<file path="config.mk">
export PLATFORM = ihp-sg13g2
export DESIGN_NAME = regfile_wb_arb
export DESIGN_NICKNAME = d
export VERILOG_FILES = /design/src/rtl/regfile_wb_arb_pkg.sv /design/src/rtl/regfile_wb_arb_wb_slot.sv /design/src/rtl/regfile_wb_arb.sv
export SDC_FILE = /design/constraint.sdc
export NUM_CORES = 1
export LEC_CHECK = 0
export ABC_AREA = 1
export BUFFER_PORTS_ARGS = -buffer_cell sg13g2_buf_2
export CAP_MARGIN = 20
export CORE_UTILIZATION = 40
export DETAILED_ROUTE_END_ITERATION = 7
export SYNTH_ARGS = -nofsm -noshare
export SYNTH_HDL_FRONTEND = slang
export SYNTH_SLANG_ARGS = --single-unit
</file>
<file path="constraint.sdc">
create_clock -name clock -period 3.55 [get_ports clock]
set_clock_uncertainty 0.15 [all_clocks]
set_input_delay 0.5325 -clock clock [delete_from_list [all_inputs] [get_ports clock]]
set_output_delay 0.5325 -clock clock [all_outputs]
set_load 0.005 [all_outputs]
</file>
<file path="src/rtl/regfile_wb_arb_pkg.sv">
// Shared definitions for the register-file writeback arbiter: default widths,
// requester indices and the grant encoding used by the top level.
package regfile_wb_arb_pkg;

  localparam int DATA_W_DEF = 32;
  localparam int ADDR_W_DEF = 5;

  localparam int REQ_ALU  = 0;
  localparam int REQ_LOAD = 1;

  typedef enum logic [1:0] {
    GRANT_NONE = 2'd0,
    GRANT_ALU  = 2'd1,
    GRANT_LOAD = 2'd2
  } grant_e;

endpackage

</file>
<file path="src/rtl/regfile_wb_arb_wb_slot.sv">
// One-entry holding slot for a writeback requester. The older flag records
// that the other slot was filled after this one, so acceptance order is kept.
module wb_slot #(
  parameter int DATA_W = 32,
  parameter int ADDR_W = 5
) (
  input  logic              clock,
  input  logic              reset_n,
  input  logic              req_valid,
  input  logic [ADDR_W-1:0] req_addr,
  input  logic [DATA_W-1:0] req_data,
  input  logic              grant,
  input  logic              other_load,
  output logic              req_ready,
  output logic              load,
  output logic              slot_valid,
  output logic [ADDR_W-1:0] slot_addr,
  output logic [DATA_W-1:0] slot_data,
  output logic              slot_older
);

  // A granted slot drains on the same edge it may be refilled.
  assign req_ready = !slot_valid || grant;
  assign load      = req_valid && req_ready;

  always_ff @(posedge clock or negedge reset_n) begin
    if (!reset_n) begin
      slot_valid <= 1'b0;
      slot_addr  <= '0;
      slot_data  <= '0;
      slot_older <= 1'b0;
    end else if (load) begin
      slot_valid <= 1'b1;
      slot_addr  <= req_addr;
      slot_data  <= req_data;
      slot_older <= 1'b0;
    end else if (grant) begin
      slot_valid <= 1'b0;
      slot_older <= 1'b0;
    end else if (slot_valid && other_load) begin
      slot_older <= 1'b1;
    end
  end

endmodule

</file>
<file path="src/rtl/regfile_wb_arb.sv">
// Two-requester writeback arbiter in front of a register-file write port:
// oldest-first grant, registered write outputs and a pending-register mask.
module regfile_wb_arb
  import regfile_wb_arb_pkg::*;
#(
  parameter int DATA_W = DATA_W_DEF,
  parameter int ADDR_W = ADDR_W_DEF
) (
  input  logic                   clock,
  input  logic                   reset_n,
  input  logic                   req0_valid,
  input  logic [ADDR_W-1:0]      req0_addr,
  input  logic [DATA_W-1:0]      req0_data,
  output logic                   req0_ready,
  input  logic                   req1_valid,
  input  logic [ADDR_W-1:0]      req1_addr,
  input  logic [DATA_W-1:0]      req1_data,
  output logic                   req1_ready,
  output logic [ADDR_W-1:0]      a3,
  output logic [DATA_W-1:0]      wd3,
  output logic                   we3,
  output logic [(1<<ADDR_W)-1:0] pend
);

  logic [1:0]        slot_valid;
  logic [1:0]        slot_older;
  logic [1:0]        slot_load;
  logic [1:0]        slot_grant;
  logic [ADDR_W-1:0] slot_addr [2];
  logic [DATA_W-1:0] slot_data [2];

  grant_e            grant;
  logic              win;
  logic [ADDR_W-1:0] sel_addr;
  logic [DATA_W-1:0] sel_data;

  wb_slot #(.DATA_W(DATA_W), .ADDR_W(ADDR_W)) u_slot_alu (
    .clock      (clock),
    .reset_n    (reset_n),
    .req_valid  (req0_valid),
    .req_addr   (req0_addr),
    .req_data   (req0_data),
    .grant      (slot_grant[REQ_ALU]),
    .other_load (slot_load[REQ_LOAD]),
    .req_ready  (req0_ready),
    .load       (slot_load[REQ_ALU]),
    .slot_valid (slot_valid[REQ_ALU]),
    .slot_addr  (slot_addr[REQ_ALU]),
    .slot_data  (slot_data[REQ_ALU]),
    .slot_older (slot_older[REQ_ALU])
  );

  wb_slot #(.DATA_W(DATA_W), .ADDR_W(ADDR_W)) u_slot_load (
    .clock      (clock),
    .reset_n    (reset_n),
    .req_valid  (req1_valid),
    .req_addr   (req1_addr),
    .req_data   (req1_data),
    .grant      (slot_grant[REQ_LOAD]),
    .other_load (slot_load[REQ_ALU]),
    .req_ready  (req1_ready),
    .load       (slot_load[REQ_LOAD]),
    .slot_valid (slot_valid[REQ_LOAD]),
    .slot_addr  (slot_addr[REQ_LOAD]),
    .slot_data  (slot_data[REQ_LOAD]),
    .slot_older (slot_older[REQ_LOAD])
  );

  // The load slot wins only when it is strictly older; ties go to the ALU slot.
  always_comb begin
    grant = GRANT_NONE;
    if (slot_valid[REQ_LOAD] &&
        (!slot_valid[REQ_ALU] || (slot_older[REQ_LOAD] && !slot_older[REQ_ALU])))
      grant = GRANT_LOAD;
    else if (slot_valid[REQ_ALU])
      grant = GRANT_ALU;
  end

  assign slot_grant[REQ_ALU]  = (grant == GRANT_ALU);
  assign slot_grant[REQ_LOAD] = (grant == GRANT_LOAD);
  assign win      = (grant != GRANT_NONE);
  assign sel_addr = (grant == GRANT_LOAD) ? slot_addr[REQ_LOAD] : slot_addr[REQ_ALU];
  assign sel_data = (grant == GRANT_LOAD) ? slot_data[REQ_LOAD] : slot_data[REQ_ALU];

  // A granted write to register 0 is dropped; a3/wd3 keep their last values.
  always_ff @(posedge clock or negedge reset_n) begin
    if (!reset_n) begin
      a3  <= '0;
      wd3 <= '0;
      we3 <= 1'b0;
    end else begin
      we3 <= win && (sel_addr != '0);
      if (win && (sel_addr != '0)) begin
        a3  <= sel_addr;
        wd3 <= sel_data;
      end
    end
  end

  always_comb begin
    pend = '0;
    if (slot_valid[REQ_ALU] && (slot_addr[REQ_ALU] != '0))
      pend[slot_addr[REQ_ALU]] = 1'b1;
    if (slot_valid[REQ_LOAD] && (slot_addr[REQ_LOAD] != '0))
      pend[slot_addr[REQ_LOAD]] = 1'b1;
  end

endmodule

</file>
<file path="ihp-sg13g2_excerpts/config.mk">
# From ihp-sg13g2/config.mk (excerpt)
# A value set with ?= is a default, which the design's own settings replace.
export DONT_USE_CELLS += \
sg13g2_lgcp_1 \
sg13g2_sighold \
sg13g2_slgcp_1 \
sg13g2_dfrbp_2
export MIN_ROUTING_LAYER    ?= Metal2
export MAX_ROUTING_LAYER    ?= Metal5
</file>
<file path="ihp-sg13g2_excerpts/tech.lef">
# From ihp-sg13g2/lef/sg13g2_tech.lef (excerpt)
LAYER Metal2
  TYPE ROUTING ;
  DIRECTION VERTICAL ;
  PITCH 0.48 ;
  WIDTH 0.20 ;
END Metal2
LAYER Metal3
  TYPE ROUTING ;
  DIRECTION HORIZONTAL ;
  PITCH 0.42 ;
  WIDTH 0.20 ;
END Metal3
LAYER Metal4
  TYPE ROUTING ;
  DIRECTION VERTICAL ;
  PITCH 0.48 ;
  WIDTH 0.20 ;
END Metal4
LAYER Metal5
  TYPE ROUTING ;
  DIRECTION HORIZONTAL ;
  PITCH 0.42 ;
  WIDTH 0.20 ;
END Metal5
# From ihp-sg13g2/lef/sg13g2_stdcell.lef (excerpt)
SITE CoreSite
  CLASS CORE ;
  SIZE 0.48 BY 3.78 ;
END CoreSite
</file>
<file path="ihp-sg13g2_excerpts/setRC.tcl">
# From ihp-sg13g2/setRC.tcl (excerpt)
# kohm/um and pF/um, for estimates until the routed wires are extracted.
set_layer_rc -layer Metal2 -resistance 2.53519E-03 -capacitance 1.69121E-04
set_layer_rc -layer Metal3 -resistance 1.54329E-03 -capacitance 1.82832E-04
set_layer_rc -layer Metal4 -resistance 6.31424E-04 -capacitance 1.66454E-04
set_layer_rc -layer Metal5 -resistance 6.84051E-04 -capacitance 8.57431E-05
set_wire_rc -signal -resistance 2.07259E-03 -capacitance 1.73072E-04
set_wire_rc -clock -resistance 2.48603E-03 -capacitance 1.44812E-04
</file>
<file path="ihp-sg13g2_excerpts/cells.lib">
/* An excerpt, not the whole library; the values are those that the flow read. Cells: for some kinds
   of gate, the type with the most total area after synthesis (run 1). It also covers part of the
   worst setup path after layout (run 1). Delay tables are given for some arcs of that path. Further
   tables are examples, with their first few index points only. Everything else is left out. */
/* ihp-sg13g2/lib/sg13g2_stdcell_typ_1p20V_25C.lib */
library (sg13g2_stdcell_typ_1p20V_25C) {
  delay_model : table_lookup;
  capacitive_load_unit (1,pf);
  leakage_power_unit : "1pW";
  time_unit : "1ns";
  voltage_unit : "1V";
  input_threshold_pct_fall : 50;
  input_threshold_pct_rise : 50;
  nom_temperature : 25;
  nom_voltage : 1.2;
  output_threshold_pct_fall : 50;
  output_threshold_pct_rise : 50;
  slew_lower_threshold_pct_fall : 20;
  slew_lower_threshold_pct_rise : 20;
  slew_upper_threshold_pct_fall : 80;
  slew_upper_threshold_pct_rise : 80;
  operating_conditions (sg13g2_stdcell_typ_1p20V_25C) {
    process : 1;
    temperature : 25;
    voltage : 1.2;
  }
  power_lut_template (POWER_7x7ds1) {
    variable_1 : input_transition_time;
    variable_2 : total_output_net_capacitance;
  }
  lu_table_template (TIMING_DELAY_7x7ds1) {
    variable_1 : input_net_transition;
    variable_2 : total_output_net_capacitance;
  }
  power_lut_template (passive_POWER_7x1ds1) {
    variable_1 : input_transition_time;
  }
  cell (sg13g2_buf_2) {
    area : 9.072;
    pin (X) {
      direction : "output";
      function : "A";
      max_capacitance : 0.6;
      timing () {
        related_pin : "A";
        timing_sense : positive_unate;
        timing_type : combinational;
        cell_rise (TIMING_DELAY_7x7ds1) {
          index_1 ("0.0186, 0.0966, 0.174, 0.3294, 0.6408, 1.263, 2.5074");
          index_2 ("0.001, 0.0468, 0.078, 0.1296, 0.216, 0.36, 0.6");
          values ( \
            "0.0560683, 0.126202, 0.169967, 0.241918, 0.362315, 0.562233, 0.895548", \
            "0.0935084, 0.164723, 0.20844, 0.280341, 0.400506, 0.601202, 0.934418", \
            "0.117733, 0.190429, 0.234213, 0.306203, 0.42641, 0.626761, 0.960431", \
            "0.152792, 0.229717, 0.272788, 0.344359, 0.46425, 0.664215, 0.997503", \
            "0.200937, 0.287749, 0.330368, 0.401223, 0.520785, 0.719891, 1.05289", \
            "0.26609, 0.368462, 0.411913, 0.48229, 0.601108, 0.800279, 1.13212", \
            "0.354724, 0.48041, 0.528316, 0.600564, 0.719995, 0.917843, 1.24889" \
          );
        }
      }
    }
    pin (A) {
      direction : "input";
      capacitance : 0.00261926;
    }
  }
  cell (sg13g2_dfrbpq_1) {
    area : 48.9888;
    cell_leakage_power : 510.516;
    pin (Q) {
      direction : "output";
      function : "IQ";
      max_capacitance : 0.3;
      timing () {
        related_pin : "CLK";
        timing_sense : non_unate;
        timing_type : rising_edge;
        cell_rise (TIMING_DELAY_7x7ds1) {
          index_1 ("0.0186, 0.0966, 0.174, 0.3294, 0.6408, 1.263, 2.5074");
          index_2 ("0.001, 0.0234, 0.039, 0.0648, 0.108, 0.18, 0.3");
          values ( \
            "0.156312, 0.221556, 0.264872, 0.336742, 0.456284, 0.655461, 0.98727", \
            "0.193883, 0.259702, 0.303134, 0.374646, 0.494267, 0.693571, 1.02603", \
            "0.219552, 0.28525, 0.328671, 0.400172, 0.519756, 0.718981, 1.05283", \
            "0.258003, 0.323679, 0.367198, 0.438686, 0.558207, 0.75734, 1.0894", \
            "0.313349, 0.378983, 0.422406, 0.494019, 0.613563, 0.812697, 1.14462", \
            "0.389671, 0.455303, 0.498808, 0.570266, 0.689911, 0.889149, 1.22102", \
            "0.492522, 0.55849, 0.601935, 0.673454, 0.793027, 0.992345, 1.32417" \
          );
        }
      }
    }
    pin (CLK) {
      direction : "input";
      capacitance : 0.00276968;
      internal_power () {
        rise_power (passive_POWER_7x1ds1) {
          index_1 ("0.0186, 0.0966, 0.174");
          values ( \
            "0.0110468, 0.0106605, 0.0106869" \
          );
        }
      }
    }
    pin (D) {
      direction : "input";
      capacitance : 0.00141962;
    }
    pin (RESET_B) {
      direction : "input";
      capacitance : 0.00508666;
    }
    ff (IQ,IQN) {
      clear : "RESET_B'";
      clocked_on : "CLK";
      next_state : "D";
    }
  }
  cell (sg13g2_inv_1) {
    area : 5.4432;
    cell_leakage_power : 63.0032;
    pin (Y) {
      direction : "output";
      function : "!(A)";
      max_capacitance : 0.3;
    }
    pin (A) {
      direction : "input";
      capacitance : 0.00286745;
    }
  }
  cell (sg13g2_mux2_1) {
    area : 18.144;
    cell_leakage_power : 246.339;
    pin (X) {
      direction : "output";
      function : "(!S*A0)+(S*A1)";
      max_capacitance : 0.3;
      internal_power () {
        related_pin : "S";
        rise_power (POWER_7x7ds1) {
          index_1 ("0.0186, 0.0966, 0.174");
          index_2 ("0.001, 0.0234");
          values ( \
            "0.00907677, 0.00945737", \
            "0.00898543, 0.00934673", \
            "0.00895423, 0.00924473" \
          );
        }
      }
    }
    pin (A0) {
      direction : "input";
      capacitance : 0.00278055;
    }
    pin (A1) {
      direction : "input";
      capacitance : 0.00288461;
    }
    pin (S) {
      direction : "input";
      capacitance : 0.00505031;
    }
  }
  cell (sg13g2_nand2_1) {
    area : 7.2576;
    cell_leakage_power : 81.2456;
    pin (Y) {
      direction : "output";
      function : "!(A*B)";
      max_capacitance : 0.3;
      timing () {
        related_pin : "A";
        timing_sense : negative_unate;
        timing_type : combinational;
        cell_fall (TIMING_DELAY_7x7ds1) {
          index_1 ("0.0186, 0.0966, 0.174, 0.3294, 0.6408, 1.263, 2.5074");
          index_2 ("0.001, 0.0234, 0.039, 0.0648, 0.108, 0.18, 0.3");
          values ( \
            "0.0301493, 0.124142, 0.187883, 0.29313, 0.469409, 0.762919, 1.25192", \
            "0.0529312, 0.165599, 0.230177, 0.335584, 0.511926, 0.805905, 1.2946", \
            "0.0657727, 0.201198, 0.27019, 0.377409, 0.55381, 0.84744, 1.33675", \
            "0.083334, 0.257155, 0.338092, 0.455491, 0.636576, 0.930417, 1.41947", \
            "0.108238, 0.339725, 0.442995, 0.58445, 0.789091, 1.09727, 1.58804", \
            "0.142924, 0.458353, 0.594399, 0.778627, 1.03151, 1.38982, 1.91688", \
            "0.191579, 0.617376, 0.80621, 1.05328, 1.38733, 1.84044, 2.47157" \
          );
        }
      }
    }
    pin (A) {
      direction : "input";
      capacitance : 0.00288593;
    }
    pin (B) {
      direction : "input";
      capacitance : 0.00297812;
    }
  }
  cell (sg13g2_o21ai_1) {
    area : 9.072;
    cell_leakage_power : 126.64;
    pin (Y) {
      direction : "output";
      function : "!((A1+A2)*B1)";
      max_capacitance : 0.3;
    }
    pin (A1) {
      direction : "input";
      capacitance : 0.00337155;
    }
    pin (A2) {
      direction : "input";
      capacitance : 0.0033406;
    }
    pin (B1) {
      direction : "input";
      capacitance : 0.00320963;
    }
  }
}
</file>
Cells and area after synthesis (run 1), for the excerpt's cell types
{ "synth_cell_usage": {"columns": ["cell_type", "n", "total_area_um2"], "rows": [
  ["dfrbpq_1", 116, 5682.7],
  ["mux2_1", 58, 1052.4],
  ["nand2_1", 141, 1023.3],
  ["o21ai_1", 55, 499.0],
  ["inv_1", 47, 255.8],
  ["buf_2", 17, 154.2],
  ["types not in the excerpt (16)", 157, 1437.0],
  ["all cells", 591, 10104.4]
]} }

Worst setup path after layout (run 1), arc by arc
Extracted parasitics: loads include the wires, and delays are computed at the effective capacitance, not at the whole load.
{ "layout_path_start": {"path_kind": "reg2out", "launch_clk_at_ns": 0.3570} }
{ "layout_arcs": {"columns": ["cell_type", "arc", "edges", "input_wire_delay_ns", "input_transition_ns", "fanout", "load_pF", "arc_delay_ns"], "rows": [
  ["dfrbpq_1", "CLK to Q", "rise to rise", 0.0000, 0.0230, 5, 0.0214, 0.2176],
  ["buf_1", "A to X", "rise to rise", 0.0003, 0.0939, 7, 0.0296, 0.1653],
  ["inv_1", "A to Y", "rise to fall", 0.0002, 0.1268, 6, 0.0269, 0.1399],
  ["nor4_1", "C to Y", "fall to rise", 0.0001, 0.1043, 3, 0.0174, 0.3209],
  ["nand2_1", "A to Y", "rise to fall", 0.0003, 0.3391, 1, 0.0063, 0.1257],
  ["o21ai_1", "B1 to Y", "fall to rise", 0.0001, 0.0954, 1, 0.0079, 0.0796],
  ["buf_2", "A to X", "rise to rise", 0.0001, 0.1165, 1, 0.0095, 0.1130]
]} }
{ "layout_capture": {"arrival_time_ns": 1.5203, "required_time_ns": 2.8675, "setup_slack_ns": 1.3472} }

==> results of run 1 <==
[through the flow]
step,power [mW],util,instances
CTS,5.86,0.533,822
finish,5.83,0.533,822
detailed placement,3.99,0.469,761
global route,6.12,0.533,822
floorplan,3.47,-,591
global placement,3.94,0.469,761
[cell type report]
cell class                 instances  area (sq um)
timing repair buffer             208          1780
inverter                          48           263
fill                            1369         11500
clock buffer                      49          1500
multi-input combinational        388          3770
sequential                       116          5680
tie                                1          7.26
clock inverter                    12          65.3
[report_power, final]
group          switching [mW]  total, mW  internal (mW)
sequential              0.199       2.66           2.46
clock                   0.516       1.86           1.34
combinational           0.739       1.32          0.579
total                    1.45       5.83           4.38
[cells by family after synthesis]
group | share of synthesized area
simple gates | 0.195
flops | 0.562
buf+inv | 0.0634
compound gates | 0.0743
mux | 0.104
other cells | 0.000718
[worst register-to-register path, stage delays in order (launching register included)]
cell,delay (ns)
dfrbpq_1,0.17
inv_2,0.04
nand2_2,0.06
nand2_2,0.07
nand2_2,0.12
buf_1,0.17
a21oi_2,0.11
nand3_1,0.13
nand2_2,0.08
buf_1,0.17
buf_1,0.17
buf_1,0.18
nand2_1,0.09
nand2_1,0.04
[state kept, by name, summed over array words and instances, names as in the netlist]
name and cells:
a3 5, u_slot_alu.slot_addr 5, u_slot_alu.slot_data 32, u_slot_alu.slot_older 1, u_slot_alu.slot_valid 1, u_slot_load.slot_addr 5, u_slot_load.slot_data 32, u_slot_load.slot_older 1
u_slot_load.slot_valid 1, wd3 32, we3 1
[placed cells by master, fill, tap and decap left out]
cell	count
a21oi_1	25
a21oi_2	1
a22oi_1	1
buf_1	60
buf_16	16
buf_2	148
buf_8	33
dfrbpq_1	116
inv_1	59
inv_2	1
mux2_1	58
nand2_1	141
nand2_2	4
nand3_1	49
nand4_1	11
nor2_1	34
nor2_2	1
nor3_1	6
nor3_2	1
nor4_1	1
o21ai_1	55
tielo	1
[worst max-delay path by stage]
stage / from / to / slack (ns) / cells past startpoint
6_report: u_slot_load.slot_addr[3] / pend[29] / 1.35 / 6
4_1_cts: u_slot_load.slot_addr[2] / pend[29] / 1.31 / 6
3_3_place_gp: req0_valid / u_slot_alu.slot_data[14] / 1.72 / 7
2_1_floorplan: u_slot_load.slot_valid / pend[10] / 2.08 / 6
5_1_grt: u_slot_load.slot_addr[2] / pend[29] / 1.18 / 6
3_5_place_dp: req0_valid / u_slot_alu.slot_data[8] / 1.67 / 7
[routing by layer]
metal,vias up,global-route usage,wire (microns)
Metal1,2495,-,-
Metal2,2249,0.214,12500
Metal3,94,0.126,9950
Metal4,0,0.00130,732
Metal5,-,0,0
==> metrics.yaml, run 1 <==
post_route_cells_drive_above_1_share: 0.249
dp_hpwl_microns: 18300
cts-root-to-sink-buffers: 3
dr_total_vias: 4838
layout_worst_path_cycle_share: 0.621
critical_path.startpoint_type: "flop"
unrepaired_setup_endpoints_after_global_routing: "false"
placeableCoreArea_sq_um: 24500
cts_tree: "built"
finalInstanceArea_sq_um: 13100
violations: "fanout limit"
port_buffers: 148
number_of_max_fanout_violations_in_the_final_report: 1
synth_cell_types: 22
initial_antenna_violation_count: 0
synth-seq-cells: 116
grt_pass1_vias: 5167
detail_route.wirelength_microns: 23200
syn_nets: 669
num-nets-final: 890
cp_cell_sequence: "buf_1, inv_1, nor4_1, nand2_1, o21ai_1, buf_2"
finalWorstSetupSlack_ns: 1.35
min_path_type: "reg -> reg"
cts.sinks: 116
avgSynthCellArea_sq_um: 17.1
clk_latency_ns: 0.36
grt_usage: 0.0830
status: "finished with violations"
worstSetupPathType: "reg -> out"
setup_bufs_post_cts: 0
critPathRequiredTime_ns: 2.87
worst_path_max_delay_cell: "nor4_1"
synthDominantAreaCellType: "dfrbpq_1"
die_area_sq_um: 37600
slew_headroom: 0.865
clk_transition_reported_paths_ns: 0.02
ctsHtreeMaxLevel: 5
max-vdd-ir-drop_mv: 12.5
detail_route.vias_per_cell: 5.89
grt-ovfl-total: 0
grt_first_pass_wirelength_microns: 35600
detailed_place.area_sq_um: 11500
pin_count: 150
firstDrtPassIters: 5
cp_max_fo: 7
endpoint_kind: "output pin"
r2r-start: "u_slot_alu.slot_older"
synth_largest_type_area_fraction: 0.562
final-hold-violation-count: 0
placement.setup.worst_slack_ns: 1.67
syn-instance-count: 591
hold_ws_ns: 0.133
finalSetupViolations: 0
globalplace.congestion: 0.557
worst-endpoint-arrival_ns: 1.52
yosysSeqAreaShare: 0.562
fmaxAchievable_mhz: 454
layout_min_cycle_time_ns: 2.20
grt_max_degree: 17
number_of_cells_traversed_by_the_worst_register_to_register_path: 13
n_antenna_cell: 0
totalNegativeSetupSlack_ns: 0
cp_slowest_stage_delay_ns: 0.32
register_to_register_setup_slack_ns: 1.70
core.rowCount: 41
timing_worst_slew_pin_value_ns: 0.339
post_cts_resize_count: 0
root_buffer: "buf_8"
synth.area.top_cells: "dfrbpq_1 56%, mux2_1 10%, nand2_1 10%"
hold_path_depth: 2
report.final.slew_viol_count: 0
starting_density_of_the_core: 0.412
drtIter0Drc: 261
list_of_most_frequent_post_synthesis_cells: "141 x nand2_1, 116 x dfrbpq_1, 58 x mux2_1"
routedWlPerCell_microns: 28.2
cap_viol_max_count: 0
yosysMostFrequentCell: "nand2_1"
critical_path.top_delay_family: "simple AND/OR/NAND/NOR gates"
postSynth.topFlopCell: "dfrbpq_1"
synth_warnings: 1
number_of_buffers_inserted_for_hold_repair_after_clock_tree_synthesis: 0
die_h_microns: 194
die_width_microns: 194
numCtsBuffers: 49
synthesis.area_sq_um: 10100
power_leakage_nw: 812
detail-route-antenna-nets: 0
cp.buffers_inverters: 3
remaining_drc_errors: 0
worstReg2RegEnd: "wd3[14]"
num_tap_cells: 0
area_delta_synth_final_pct: 29.4
timing.hold.worst_endpoint: "wd3[26]"
hold_start: "wd3[26]"
power.density_cell_area_nw_per_um2: 446
(Power assumes the default switching activity.)
==> inputs of run 2 (changes only) <==
- ABC_AREA: 1 -> 0
- clock period: 3.55 -> 2 ns (I/O delays scaled with it)
==> metrics.yaml, run 2 <==
synth_largest_type_area_fraction: 0.487
dp_hpwl_microns: 22000
synth_cell_types: 29
yosysMostFrequentCell: "dfrbpq_1"
cp_max_fo: 8
critical_path.endpoint: "pend[26]"
layout_worst_path_cycle_share: 0.930
unrepaired_setup_endpoints_after_global_routing: "true"
sum_of_internal_switching_and_leakage_power_mw: 8.46
metal3_usage: 0.147
power.net_switching_mw: 1.79
root_buffer: "buf_8"
setup.worst_path.start: "u_slot_alu.slot_valid"
finalWorstSetupSlack_ns: 0.141
cp.buffers_inverters: 3
cap_viol_max_count: 0
pin_count: 150
worstSetupPathType: "reg -> out"
n_antenna_cell: 0
report.final.slew_viol_count: 0
critPathRequiredTime_ns: 1.55
clk_latency_ns: 0.37
synthesis.area_sq_um: 11700
syn-instance-count: 648
finalSetupViolations: 0
fmaxAchievable_mhz: 538
max-vdd-ir-drop_mv: 6.92
yosysSeqAreaShare: 0.487
multi_input_comb_area_sq_um: 5010
placeableCoreArea_sq_um: 28300
top_regs: "u_slot_alu.slot_data x32, u_slot_load.slot_data x32, wd3 x32"
detail_route.wirelength_microns: 29000
use_metal4: 0.000734
gr-max-usage-layer: "Metal2"
port_buffers: 148
power.share.clock: 0.396
layout_min_cycle_time_ns: 1.86
synthDominantAreaCellType: "dfrbpq_1"
postSynth.topFlopCell: "dfrbpq_1"
layout.filler_cells: 1466
endpoint_kind: "output pin"
violations: "fanout limit"
critical_path.startpoint_type: "flop"
r2r-start: "u_slot_load.slot_older"
cp_cell_sequence: "buf_1, nor2b_1, nand3_1, buf_4, or2_1, o21ai_1, buf_2"
num-nets-final: 1047
cts_tree: "built"
drtIter0Drc: 380
synth-seq-cells: 116
numCtsBuffers: 49
die_h_microns: 206
power.density_cell_area_nw_per_um2: 530
detail_route.vias_per_cell: 6.17
die_area_sq_um: 42400
globalplace.congestion: 0.519
worst_path_max_delay_cell: "dfrbpq_1"
worstReg2RegEnd: "wd3[16]"
hold_ws_ns: 0.0754
cts-root-to-sink-buffers: 3
cp_slowest_stage_delay_ns: 0.20
dr_total_vias: 6038
routedWlPerCell_microns: 29.6
syn_nets: 726
most_used_cells_in_the_layout_excluding_fill_and_tap_cells: "160 x buf_2, 116 x dfrbpq_1, 92 x buf_1"
metal2_track_usage_gr: 0.231
final_common_cell: "buf_2"
grt_first_pass_wirelength_microns: 45100
clk_transition_reported_paths_ns: 0.02
timing_worst_slew_pin_value_ns: 0.336
path_depth: 7
post_route_cells_drive_above_1_share: 0.225
firstDrtPassIters: 5
grt_usage: 0.0925
slew_headroom: 0.866
totalNegativeSetupSlack_ns: 0
grt_pass1_vias: 6500
remaining_drc_errors: 0
power_leakage_nw: 917
critical_path.top_delay_family: "simple AND/OR/NAND/NOR gates"
ctsHtreeMaxLevel: 5
placement.setup.worst_slack_ns: 0.355
synth.area.top_cells: "dfrbpq_1 49%, mux2_1 12%, a221oi_1 9.2%"
num_tap_cells: 0
area_delta_synth_final_pct: 36.7
pwr-share-comb: 0.148
avgSynthCellArea_sq_um: 18.0
final-hold-violation-count: 0
power_switching_share: 0.212
status: "finished with violations"
min_path_type: "in -> async"
cts.sinks: 116
initial_antenna_violation_count: 0
number_of_max_fanout_violations_in_the_final_report: 1
die_width_microns: 206
synth_warnings: 1
cellInternalPower_mw: 6.67
worst-endpoint-arrival_ns: 1.41
core.rowCount: 44
seq_area_sq_um: 5680
detail-route-antenna-nets: 0
register_to_register_setup_slack_ns: 0.33
number_of_cells_traversed_by_the_worst_register_to_register_path: 7
grt_max_degree: 17
grt-ovfl-total: 0
pwr-share-seq: 0.455
list_of_most_frequent_post_synthesis_cells: "116 x dfrbpq_1, 77 x mux2_1, 74 x a221oi_1"
starting_density_of_the_core: 0.412
-- run 2: per-layer routing --
layer / vias up / wire length (microns) / part of all wire
Metal3: 148 / 12700 / 0.44
Metal2: 2820 / 15400 / 0.53
Metal5: - / 7 / 0.00024
Metal4: 2 / 809 / 0.028
Metal1: 3068 / - / -
-- run 2: power groups by stage --
stage | Clock (mW) | Sequential (mW) | Combinational, mW
detailed placement | 0 | 3.88 | 1.16
global placement | 0 | 3.87 | 1.13
finish | 3.35 | 3.85 | 1.26
floorplan | 0 | 3.79 | 0.738
CTS | 3.37 | 3.86 | 1.26
global route | 3.50 | 3.90 | 1.39
-- run 2: worst min path at each step --
stage	startpoint	to
floorplan	a3[0]	a3[0]
global placement	a3[0]	a3[0]
detailed placement	u_slot_load.slot_data[4]	u_slot_load.slot_data[4]
CTS	reset_n	u_slot_alu.slot_data[8]
global route	reset_n	u_slot_alu.slot_data[8]
finish	reset_n	u_slot_alu.slot_data[8]
-- run 2: cells by family (layout without fill, tap and decap cells) --
family,after synthesis,in the layout,share of synthesized area
and+or+nand+nor,200,200,0.148
AOI/OAI and AO/OA,149,149,0.161
DFF,116,116,0.487
buffers and inverters,105,436,0.0841
muxes,77,77,0.120
other,1,1,0.000622
-- run 2: layout make-up --
class,count,share of cell area
Sequential cell,116,0.356
Multi-Input combinational cell,426,0.314
Timing Repair Buffer,335,0.218
Clock buffer,49,0.0942
Inverter,40,0.0136
Clock inverter,12,0.00409
Tie cell,1,0.000455
-- run 2: metrics by stage --
stage,instances,util,area [sq um]
finish,979,0.563,16000
floorplan,648,-,11700
global route,979,0.563,16000
global placement,838,0.462,13100
detailed placement,838,0.462,13100
CTS,975,0.562,15900
-- run 2: timing repair --
action                     CTS  global route
resized for setup            0             1
hold endpoints to repair    76             0
setup endpoints to repair    0             8
hold buffers                76             0
setup buffers                0             4
